[src/rtl/uart_pkg.sv]
// Shared UART types and line levels used by the transmit and receive paths.
package uart_pkg;

  typedef enum logic [2:0] {
    TX_IDLE,
    TX_START,
    TX_DATA,
    TX_PARITY,
    TX_STOP
  } tx_state_e;

  localparam logic UART_IDLE_LVL  = 1'b1;
  localparam logic UART_START_LVL = 1'b0;

endpackage

[src/rtl/uart_baud_cnt.sv]
// Per-bit clock divider: bit_end pulses in the last clk of every CLKS_PER_BIT-clk bit period.
module uart_baud_cnt #(
  parameter int unsigned CLKS_PER_BIT = 16
) (
  input  logic clk,
  input  logic rst_n,
  input  logic clear,
  output logic bit_end
);

  localparam int unsigned CntW = $clog2(CLKS_PER_BIT);

  logic [CntW-1:0] cnt_q, cnt_d;

  assign bit_end = (cnt_q == CntW'(CLKS_PER_BIT - 1));

  always_comb begin
    cnt_d = cnt_q + 1'b1;
    if (clear || bit_end) cnt_d = '0;
  end

  always_ff @(posedge clk or negedge rst_n) begin
    if (!rst_n) cnt_q <= '0;
    else        cnt_q <= cnt_d;
  end

endmodule

[src/rtl/uart_tx.sv]
// UART transmit serializer fed from a first-word-fall-through FIFO read port.
module uart_tx
  import uart_pkg::*;
#(
  parameter int unsigned CLKS_PER_BIT = 16,
  parameter int unsigned DATA_BITS    = 8,
  parameter int unsigned STOP_BITS    = 1
) (
  input  logic                 clk,
  input  logic                 rst_n,
  input  logic                 tx_en,
  input  logic                 parity_en,
  input  logic                 parity_odd,
  input  logic                 fifo_empty,
  input  logic [DATA_BITS-1:0] fifo_rd_data,
  output logic                 fifo_rd_en,
  output logic                 txd,
  output logic                 busy,
  output logic                 frame_done
);

  localparam int unsigned IdxW = $clog2(DATA_BITS);

  tx_state_e state_q, state_d;

  logic                 bit_end;
  logic                 last_stop;
  logic                 pop;
  logic [DATA_BITS-1:0] shreg_q, shreg_d;
  logic                 parity_q, parity_d;
  logic                 par_en_q, par_en_d;
  logic [IdxW-1:0]      bit_idx_q, bit_idx_d;
  logic                 stop_idx_q, stop_idx_d;
  logic                 txd_q, txd_d;

  uart_baud_cnt #(
    .CLKS_PER_BIT(CLKS_PER_BIT)
  ) u_baud_cnt (
    .clk    (clk),
    .rst_n  (rst_n),
    .clear  ((state_q == TX_IDLE) || (state_d != state_q)),
    .bit_end(bit_end)
  );

  assign last_stop = (state_q == TX_STOP) && bit_end && (stop_idx_q == 1'(STOP_BITS - 1));

  // rst_n gating keeps the pop strobe quiet while reset holds the FSM in IDLE.
  assign pop = rst_n && tx_en && !fifo_empty && ((state_q == TX_IDLE) || last_stop);

  always_ff @(posedge clk or negedge rst_n) begin
    if (!rst_n) state_q <= TX_IDLE;
    else        state_q <= state_d;
  end

  always_comb begin
    state_d = state_q;
    unique case (state_q)
      TX_IDLE:   if (pop) state_d = TX_START;
      TX_START:  if (bit_end) state_d = TX_DATA;
      TX_DATA: begin
        if (bit_end && (bit_idx_q == IdxW'(DATA_BITS - 1))) begin
          state_d = par_en_q ? TX_PARITY : TX_STOP;
        end
      end
      TX_PARITY: if (bit_end) state_d = TX_STOP;
      TX_STOP:   if (last_stop) state_d = pop ? TX_START : TX_IDLE;
      default:   state_d = TX_IDLE;
    endcase
  end

  always_comb begin
    fifo_rd_en = pop;
    busy       = (state_q != TX_IDLE) || pop;
    frame_done = last_stop;
    txd        = txd_q;
    txd_d      = UART_IDLE_LVL;
    unique case (state_d)
      TX_IDLE:   txd_d = UART_IDLE_LVL;
      TX_START:  txd_d = UART_START_LVL;
      TX_DATA:   txd_d = shreg_d[0];
      TX_PARITY: txd_d = parity_q;
      TX_STOP:   txd_d = UART_IDLE_LVL;
      default:   txd_d = UART_IDLE_LVL;
    endcase
  end

  always_comb begin
    shreg_d    = shreg_q;
    parity_d   = parity_q;
    par_en_d   = par_en_q;
    bit_idx_d  = '0;
    stop_idx_d = 1'b0;
    if (pop) begin
      shreg_d  = fifo_rd_data;
      parity_d = (^fifo_rd_data) ^ parity_odd;
      par_en_d = parity_en;
    end else if ((state_q == TX_DATA) && bit_end) begin
      shreg_d = shreg_q >> 1;
    end
    if (state_q == TX_DATA) bit_idx_d = bit_end ? bit_idx_q + 1'b1 : bit_idx_q;
    if (state_q == TX_STOP) stop_idx_d = bit_end ? ~stop_idx_q : stop_idx_q;
  end

  always_ff @(posedge clk or negedge rst_n) begin
    if (!rst_n) begin
      shreg_q    <= '0;
      parity_q   <= 1'b0;
      par_en_q   <= 1'b0;
      bit_idx_q  <= '0;
      stop_idx_q <= 1'b0;
      txd_q      <= UART_IDLE_LVL;
    end else begin
      shreg_q    <= shreg_d;
      parity_q   <= parity_d;
      par_en_q   <= par_en_d;
      bit_idx_q  <= bit_idx_d;
      stop_idx_q <= stop_idx_d;
      txd_q      <= txd_d;
    end
  end

endmodule

[config.mk]
export PLATFORM = asap7
export DESIGN_NAME = uart_tx
export DESIGN_NICKNAME = d
export VERILOG_FILES = /design/src/rtl/uart_pkg.sv /design/src/rtl/uart_baud_cnt.sv /design/src/rtl/uart_tx.sv
export SDC_FILE = /design/constraint.sdc
export NUM_CORES = 1
export LEC_CHECK = 0
export BUFFER_PORTS_ARGS = -buffer_cell BUFx2_ASAP7_75t_R
export CORE_ASPECT_RATIO = 1.2
export CORE_MARGIN = 1.2
export CORE_UTILIZATION = 35
export CORNER = BC
export DETAILED_ROUTE_END_ITERATION = 12
export HOLD_SLACK_MARGIN = 15.0
export SKIP_LAST_GASP = 1
export SYNTH_ARGS = -nofsm -noshare
export SYNTH_HDL_FRONTEND = slang
export SYNTH_SLANG_ARGS = --single-unit
[constraint.sdc]
# times in ps, capacitances in fF
create_clock -name clk -period 230 [get_ports clk]
set_clock_uncertainty 10 [all_clocks]
set_input_delay 23 -clock clk [delete_from_list [all_inputs] [get_ports clk]]
set_output_delay 23 -clock clk [all_outputs]
set_load 3 [all_outputs]
==> impl_metrics.yaml, run 1 <==
outcome:
  status: "finished clean"
synth:
  synth_ff_type: "DFFASRHQNx1"
  synthArstFlopShare_pct: 100.0
  yosysSeqAreaShare_pct: 45.40
  synth_cells: 120
  syn-cell-area_sq_um: 18.37
  synth_warnings: 1
  yosys_register_bits: 22
  synthDistinctLibCells: 28
  syn_avg_cell_area_sq_um: 0.1531
clock_network:
  tritoncts: "done"
  clock_latency_ps: 35
  path_clk_slew_ps: 28
  cts_root_buf: "BUFx2"
  clk_path_buf_depth: 2
  cts.htree.levels: 1
  clock-sinks: 22
  cts_buffers: 3
pwr:
  power.total_uw: 186.3
  p_seq_share_pct: 45.0
  ir_worst_vdd_v: 0.002002
  power.switching_uw: 60.35
  p_sw_share_pct: 32.40
  pwr_density_cell_mw_per_mm2: 7498
  clock_power_share_pct: 33.6
  p_comb_share_pct: 21.4
  p_int_uw: 125.9
  power_leakage_uw: 0.01407
floorplan:
  rows: 28
  die_area_sq_um: 93.16
  fp.coreArea_sq_um: 49.40
  die_w_microns: 9.013
  start_util_pct: 37.19
  io_pins: 18
  die_y_microns: 10.34
worst_setup_path:
  slowest_stage: "DFFASRHQNx1"
  cpMostUsedCell: "BUFx3"
  slowest_delay_ps: 47
  path_buf_inv: 3
  path_delay_family: "simple AND/OR/NAND/NOR gates"
  required_ps: 255
  end_kind: "flip-flop"
  worstSetupPathType: "reg2reg"
  critPathLaunchType: "flip-flop"
  worstPathArrival_ps: 243
  path_cells: "OR4x2 -> BUFx3 -> OR4x1 -> BUFx3 -> AND3x1 -> AO21x1 -> BUFx2"
  regToRegSetupSlack_ps: 12
  critPathMaxFanout: 8
drt:
  drc: 0
  routedWlPerCell_microns: 1.434
  first_iter_violations: 47
  viasPerCell: 5.458
  wl_microns: 360
  dr_total_vias: 1370
  ant_nets: 0
  drt_pre_antenna_iters: 4
global_routing:
  grt_remaining_overflow: 0
  grt_pass1_wl_microns: 605
  track_usage_pct: 5.028
  grt_max_degree: 24
  grt_pass1_vias: 1331
sta:
  rsz0062_at_grt: "false"
  slew_headroom_pct: 83.99
  maxSlewViolCount: 0
  hold-worst-slack_ps: 15.33
  hold_viol: 0
  fin_setup_tns_ps: 0
  tightest_slew_ps: 51.23
  period_minus_slack_ps: 218.2
  setup_viol: 0
  fin_crit_sh_pct: 94.89
  fmax_mhz: 4582
final_layout:
  syn_to_final_growth_pct: 35.24
  drive_above_1_share_pct: 45.13
  diodes: 0
  nets: 211
placement:
  dp_hpwl_microns: 261.4
  place.gp.congestion: 0.5083
  numPortBuffers: 17
run:
  cap_violations: 0
worst_hold_path:
  min_path_type: "in2async"
==> cell families (layout without fill, tap and decap cells) <==
| kind of cell | Yosys count | count (layout) | share of synthesized area (%) |
|---|---|---|---|
| AOI/OAI and AO/OA | 22 | 22 | 14.92 |
| other | 1 | 22 | 0.2381 |
| xor gates and xnor gates | 12 | 12 | 10.48 |
| buffers and inverters | 22 | 76 | 7.698 |
| DFF | 22 | 22 | 45.40 |
| and+or+nand+nor | 41 | 41 | 21.27 |
==> per-layer routing <==
layer  vias up  track usage (%)  wire, microns
M7           -                0              0
M6           0                0              0
M5           0            1.730             11
M4          13            1.585             25
M3          67            10.28            185
M2         758            10.79            136
M1         532                -              -
==> worst min-delay path, cell delays in order <==
cell and delay, ps:
BUFx2 10, BUFx2 13, BUFx2 13, BUFx3 28
==> power groups by stage <==
stage,combinational (uW),clock (uW),sequential (uW)
floorplan,21.4,0,86.7
CTS,39.6,62.5,83.8
global placement,31.7,0,86.6
detailed placement,31.9,0,86.6
finish,39.8,62.7,83.8
global route,41.5,66.9,83.8
==> cells in the final DEF (no fill, tap or decap), types with 3 or more instances in the layout <==
cell type	count
BUFx3	17
AND3x1	7
XOR2x2	4
OAI21x1	6
NOR2x1	10
AO21x1	4
XNOR2x2	8
BUFx2	42
OR3x1	5
INVx1	15
TIEHIx1	22
NAND2x1	3
AND2x2	4
DFFASRHQNx1	22
AO221x1	6
==> sequential cells by signal (all words and copies together), names as in the netlist <==
name / count
parity_q: 1
txd: 1
bit_idx_q: 3
u_baud_cnt.cnt_q: 4
par_en_q: 1
state_q: 3
shreg_q: 8
stop_idx_q: 1
==> through the flow <==
| step | area [sq um] | util [%] | instances | setup slack (ps) |
|---|---|---|---|---|
| after floorplan | 19.29 | - | 141 | 24.26 |
| after CTS | 24.39 | 49.38 | 246 | 1.995 |
| after detailed placement | 22.12 | 44.78 | 216 | 23.19 |
| after global placement | 22.12 | 44.78 | 216 | 25.61 |
| after global routing | 24.84 | 50.30 | 251 | 5.616 |
| final | 24.84 | 50.30 | 251 | 11.76 |
==> cell type report <==
type                            instances  area, sq um
Fill cell                             262        24.55
Multi-Input combinational cell         75        8.573
Sequential cell                        22        8.340
Timing Repair Buffer                   56        4.330
Tap cell                               56        1.633
Tie cell                               22       0.9623
Inverter                               17       0.7873
Clock buffer                            3       0.2187
==> final timing paths <==
path	endpoint	from	cells past startpoint
worst min-delay path	state_q[0]	rst_n	4
min in group clk	shreg_q[4]	fifo_rd_data[4]	4
worst max register to register	shreg_q[7]	u_baud_cnt.cnt_q[3]	7
worst min register to register	shreg_q[1]	shreg_q[1]	2
worst max-delay path	shreg_q[7]	u_baud_cnt.cnt_q[3]	7
max in group asynchronous	txd	rst_n	4
==> synthesized netlist by cell type (2+ instances only) <==
| library cell | n | area [sq um] |
|---|---|---|
| INVx1 | 16 | 0.6998 |
| XNOR2x2 | 8 | 1.283 |
| OR3x1 | 5 | 0.4374 |
| AO221x1 | 6 | 0.8748 |
| NOR2x1 | 10 | 0.8748 |
| OR4x1 | 2 | 0.2041 |
| AND2x2 | 4 | 0.3499 |
| AND2x4 | 2 | 0.2916 |
| AND5x1 | 2 | 0.2333 |
| DFFASRHQNx1 | 22 | 8.340 |
| AND3x1 | 7 | 0.6124 |
| AO21x1 | 4 | 0.3499 |
| OA21x2 | 2 | 0.2041 |
| OR2x2 | 2 | 0.1750 |
| OAI21x1 | 6 | 0.6998 |
| NAND2x1 | 3 | 0.2624 |
| XOR2x2 | 4 | 0.6415 |
| AND4x1 | 2 | 0.2041 |
| BUFx6f | 4 | 0.5832 |
==> timing repair <==
action,4_1_cts,5_1_grt
endpoints found under the setup margin,1,1
pin swaps,3,2
cloned,0,0
resized for setup,1,1
hold buffers,22,0
setup buffers,5,5
hold endpoints to repair,31,0
(Power assumes the default switching activity.)
==> inputs of run 2 (changes only) <==
CELL_PAD_IN_SITES_DETAIL_PLACEMENT = 1   (was not set)
CELL_PAD_IN_SITES_GLOBAL_PLACEMENT = 1   (was not set)
PLACE_DENSITY_LB_ADDON = 0.1   (was not set)
==> run 2 against run 1 <==
Worst setup slack got worse by 4.4 ps; power decreased by 1.2%; global-route usage increased by 0.26 points; combinational power about the same; largest cell class unchanged; cell count decreased by 2.0%; utilization decreased by 0.77 points; clock-buffer cell count unchanged; clock power decreased by 3.8%.
==> impl_metrics.yaml, run 2 (same netlist as run 1, synthesis figures left out) <==
final_layout:
  top_register: "shreg_q"
  reg_top3: "shreg_q x8, u_baud_cnt.cnt_q x4"
  final_cell_mix: "BUFx2 (42), DFFASRHQNx1 (22), TIEHIx1 (22)"
  layout_commonest_cell: "BUFx2"
  diodes: 0
  syn_to_final_growth_pct: 33.17
  drive_above_1_share_pct: 43.68
  final_cells: 246
  design_area_sq_um: 24.47
  largest_register_ffs: 8
  nets: 206
sta:
  setup_viol: 0
  period_minus_slack_ps: 222.7
  fin_crit_sh_pct: 96.82
  rsz0062_at_grt: "false"
  tightest_slew_ps: 52.80
  fmax_mhz: 4491
  slew_headroom_pct: 83.50
  fin_setup_tns_ps: 0
  maxSlewViolCount: 0
  hold_viol: 0
clock_network:
  tritoncts: "done"
  path_clk_slew_ps: 27
  cts.htree.levels: 1
  clk_path_buf_depth: 2
  clock_latency_ps: 35
  cts_root_buf: "BUFx2"
  cts_buffers: 3
  clock-sinks: 22
placement:
  dp_hpwl_microns: 283.7
  placed_area_sq_um: 22.12
  place.gp.congestion: 0.4834
  numPortBuffers: 17
  dp.cells: 216
worst_setup_path:
  reg2reg_depth: 8
  slowest_stage: "DFFASRHQNx1"
  critPathLaunchType: "flip-flop"
  worstPathArrival_ps: 190
  cp_num_cells: 5
  path_delay_family: "simple AND/OR/NAND/NOR gates"
  slowest_delay_ps: 46
  path_cells: "OR4x2 -> BUFx3 -> INVx1 -> AND5x1 -> BUFx2"
  reg2reg_to: "shreg_q[7]"
  regToRegSetupSlack_ps: 8
  endpoint: "frame_done"
  required_ps: 197
  critical_path.startpoint: "u_baud_cnt.cnt_q[1]"
  rr_startpoint: "u_baud_cnt.cnt_q[1]"
  critPathMaxFanout: 2
  path_buf_inv: 3
  end_kind: "output pin"
  worstSetupPathType: "reg2out"
pwr:
  pwr_density_cell_mw_per_mm2: 7524
  power_leakage_uw: 0.01357
  ir_worst_vdd_v: 0.002037
outcome:
  status: "finished clean"
global_routing:
  grt_pass1_vias: 1369
  grt_remaining_overflow: 0
  grt_pass1_wl_microns: 620
  track_usage_pct: 5.284
  grt_max_degree: 24
run:
  cap_violations: 0
drt:
  first_iter_violations: 37
  routedWlPerCell_microns: 1.549
  drt_pre_antenna_iters: 4
  wl_microns: 381
  ant_nets: 0
  dr_total_vias: 1323
  viasPerCell: 5.378
  drc: 0
floorplan:
  fp.coreArea_sq_um: 49.40
  die_y_microns: 10.34
  rows: 28
  die_area_sq_um: 93.16
  io_pins: 18
  start_util_pct: 37.19
  die_w_microns: 9.013
worst_hold_path:
  hold_path_startpoint: "fifo_rd_data[1]"
  min_path_type: "in2reg"
-- run 2: cell types whose count changed in the layout (fill, tap and decap cells not counted), sizes merged --
cell,previous run,this run
BUF,59,54
-- run 2: repair_timing --
action / CTS / global route
hold endpoints to repair: 31 / 0
resized for setup: 2 / 0
pin swaps: 3 / 1
setup buffers: 4 / 1
endpoints found under the setup margin: 1 / 2
hold buffers: 22 / 0
-- run 2: per-stage QoR --
step / utilization (%) / total power [uW] / setup WS, ps / hold slack (ps)
after floorplan: - / 108.1 / 24.26 / -12.79
after global placement: 44.78 / 118.8 / 24.09 / 30.55
after detailed placement: 44.78 / 118.8 / 21.69 / 30.54
after CTS: 49.35 / 185.8 / 3.073 / 16.20
after global routing: 49.53 / 192.3 / 0.1652 / 16.39
final: 49.53 / 184.1 / 7.314 / 17.54
-- run 2: cell type report --
class | count | area (sq um)
clock buffers | 3 | 0.2187
fillers | 359 | 24.93
inverters | 17 | 0.7873
multi-input cells | 75 | 8.573
flip-flops and latches | 22 | 8.340
well taps | 56 | 1.633
tie cells | 22 | 0.9623
repair buffers | 51 | 3.951
-- run 2: report_power, final --
group	internal, uW	total [uW]	switching (uW)
Combinational	24.2	40.0	15.8
Sequential	83.8	83.8	0
Clock	17.9	60.3	42.4
-- run 2: how the worst min path moves through the flow --
stage | cells after the start | slack, ps | to
after detailed placement | 2 | 31 | shreg_q[7]
after global routing | 4 | 16 | shreg_q[5]
after global placement | 3 | 31 | shreg_q[0]
after floorplan | 0 | -13 | txd
after CTS | 4 | 16 | u_baud_cnt.cnt_q[1]
final | 4 | 18 | shreg_q[1]
-- run 2: routing by layer --
metal	routed length, microns	global-route usage (%)	vias to the layer above
M1	-	-	522
M2	139	9.955	747
M3	211	11.92	47
M4	20	1.676	7
M5	9	1.819	0
M6	0	0	0
M7	0	0	-
-- run 2: worst reg2reg max path, stage delays in order (launching register included) --
cell,delay (ps)
DFFASRHQNx1,46
OR4x2,36
BUFx3,16
BUFx6f,13
OR4x1,31
BUFx3,23
AND3x1,18
AO21x1,16
BUFx2,13
==> inputs of run 3 (changes only) <==
CORE_MARGIN = not set   (was 1.2)
SLEW_MARGIN = 20   (was not set)
==> run 3 against run 2 <==
Sequential share of layout area is 0.10 points higher; maximum frequency fell by 0.19%; combinational power barely moved; largest cell class unchanged; die area shrank 8.1%; critical endpoint is now fifo_rd_en.
==> impl_metrics.yaml, run 3 (same netlist as run 1, synthesis figures left out) <==
clock_network:
  cts_buffers: 3
  clk_path_buf_depth: 2
  clock-sinks: 22
  tritoncts: "done"
  cts_root_buf: "BUFx2"
  cts.htree.levels: 1
  path_clk_slew_ps: 28
  clock_latency_ps: 35
sta:
  rsz0062_at_grt: "false"
  period_minus_slack_ps: 223.1
  setup_ws_ps: 6.898
  slew_headroom_pct: 82.22
  hold_viol: 0
  maxSlewViolCount: 0
  fin_setup_tns_ps: 0
  tightest_slew_ps: 56.89
  fmax_mhz: 4482
  setup_viol: 0
  fin_crit_sh_pct: 97.00
drt:
  viasPerCell: 5.401
  routedWlPerCell_microns: 1.567
  first_iter_violations: 37
  ant_nets: 0
  wl_microns: 387
  drc: 0
  drt_pre_antenna_iters: 2
  dr_total_vias: 1334
floorplan:
  start_util_pct: 35.91
  rows: 29
  die_area_sq_um: 85.58
  io_pins: 18
  die_w_microns: 8.613
  die_y_microns: 9.936
  fp.coreArea_sq_um: 51.16
worst_hold_path:
  min_path_type: "in2async"
pwr:
  clock_power_share_pct: 33.5
  p_seq_share_pct: 45.1
  power_leakage_uw: 0.01329
  p_comb_share_pct: 21.4
  pwr_density_cell_mw_per_mm2: 7620
  power.switching_uw: 59.94
  p_sw_share_pct: 32.25
  ir_worst_vdd_v: 0.001879
  p_int_uw: 125.9
worst_setup_path:
  path_cells: "OR4x2 -> OAI21x1 -> NAND2x2 -> INVx3 -> BUFx2"
  critPathLaunchType: "flip-flop"
  required_ps: 197
  end_kind: "output pin"
  slowest_delay_ps: 47
  worstSetupPathType: "reg2out"
  critPathMaxFanout: 10
  slowest_stage: "DFFASRHQNx1"
  worstPathArrival_ps: 190
placement:
  dp_hpwl_microns: 281.4
  place.gp.congestion: 0.4957
  pre_cts_slack_ps: 25.29
  numPortBuffers: 17
final_layout:
  final_cell_mix: "BUFx2 (41), DFFASRHQNx1 (22), TIEHIx1 (22)"
  layout_commonest_cell: "BUFx2"
  drive_above_1_share_pct: 43.39
  diodes: 0
  largest_register_ffs: 8
  nets: 205
  reg_top3: "shreg_q x8, u_baud_cnt.cnt_q x4"
  syn_to_final_growth_pct: 32.78
  top_register: "shreg_q"
global_routing:
  track_usage_pct: 5.889
  grt_pass1_vias: 1387
  grt_pass1_wl_microns: 641
  grt_max_degree: 24
  grt_remaining_overflow: 0
outcome:
  status: "finished clean"
run:
  cap_violations: 0
-- run 3: cell types whose count changed in the layout (fill, tap and decap cells not counted) --
cell and change:
BUFx2 -1, BUFx3 +1, BUFx6f -1
-- run 3: worst max-delay path: cells and delay by family, from the launching register on --
kind | cells | cell delay [ps]
AND/OR/NAND/NOR | 2 | 51
flip-flops | 1 | 47
buffers and inverters | 2 | 32
AO/OA/AOI/OAI | 1 | 22
-- run 3: layout make-up --
class	count	area [sq um]
multi-input combinational	75	8.573
fill	351	26.77
sequential	22	8.340
clock buffer	3	0.2187
timing repair buffer	50	3.820
tap	58	1.691
tie	22	0.9623
inverter	17	0.7873
-- run 3: per-layer routing --
layer	routed length, microns	global-route usage, %	part of all wire, %	vias to the layer above
M6	0	0	0	0
M4	16	1.517	4.1	12
M2	140	10.92	36	763
M5	13	1.968	3.4	0
M3	217	13.92	56	39
M7	0	0	0	-
M1	-	-	-	520
-- run 3: final timing paths --
check,end,depth (start not counted),from,slack [ps]
worst max-delay path,fifo_rd_en,5,u_baud_cnt.cnt_q[2],7
worst min-delay path,bit_idx_q[2],4,rst_n,14
worst max register to register,bit_idx_q[2],5,u_baud_cnt.cnt_q[2],26
worst min register to register,par_en_q,2,par_en_q,43
max in group asynchronous,txd,4,rst_n,164
min in group clk,shreg_q[4],4,fifo_rd_data[4],16
-- run 3: stage by stage --
step / area (sq um) / cells / total power, uW / util [%] / hold WS, ps
3_3_place_gp: 22.18 / 218 / 118.7 / 43.35 / 29.78
3_5_place_dp: 22.18 / 218 / 118.9 / 43.35 / 30.00
4_1_cts: 24.52 / 248 / 187.0 / 47.93 / 15.50
5_1_grt: 24.39 / 247 / 192.2 / 47.68 / 15.53
6_report: 24.39 / 247 / 185.9 / 47.68 / 14.03
2_1_floorplan: 19.29 / 141 / 108.1 / - / -12.79
-- run 3: power groups by stage --
stage / sequential [uW] / clock, uW / combinational (uW)
after global placement: 86.6 / 0 / 32.1
after detailed placement: 86.6 / 0 / 32.2
after floorplan: 86.7 / 0 / 21.4
final: 83.8 / 62.3 / 39.8
after CTS: 83.8 / 63.3 / 39.9
after global routing: 83.8 / 66.8 / 41.6
-- run 3: timing repair --
item / 4_1_cts / 5_1_grt
endpoints found under the setup margin: 2 / 1
setup buffers: 5 / 0
pin swaps: 3 / 1
resized for setup: 4 / 1
hold endpoints to repair: 31 / 0
hold buffers: 22 / 0
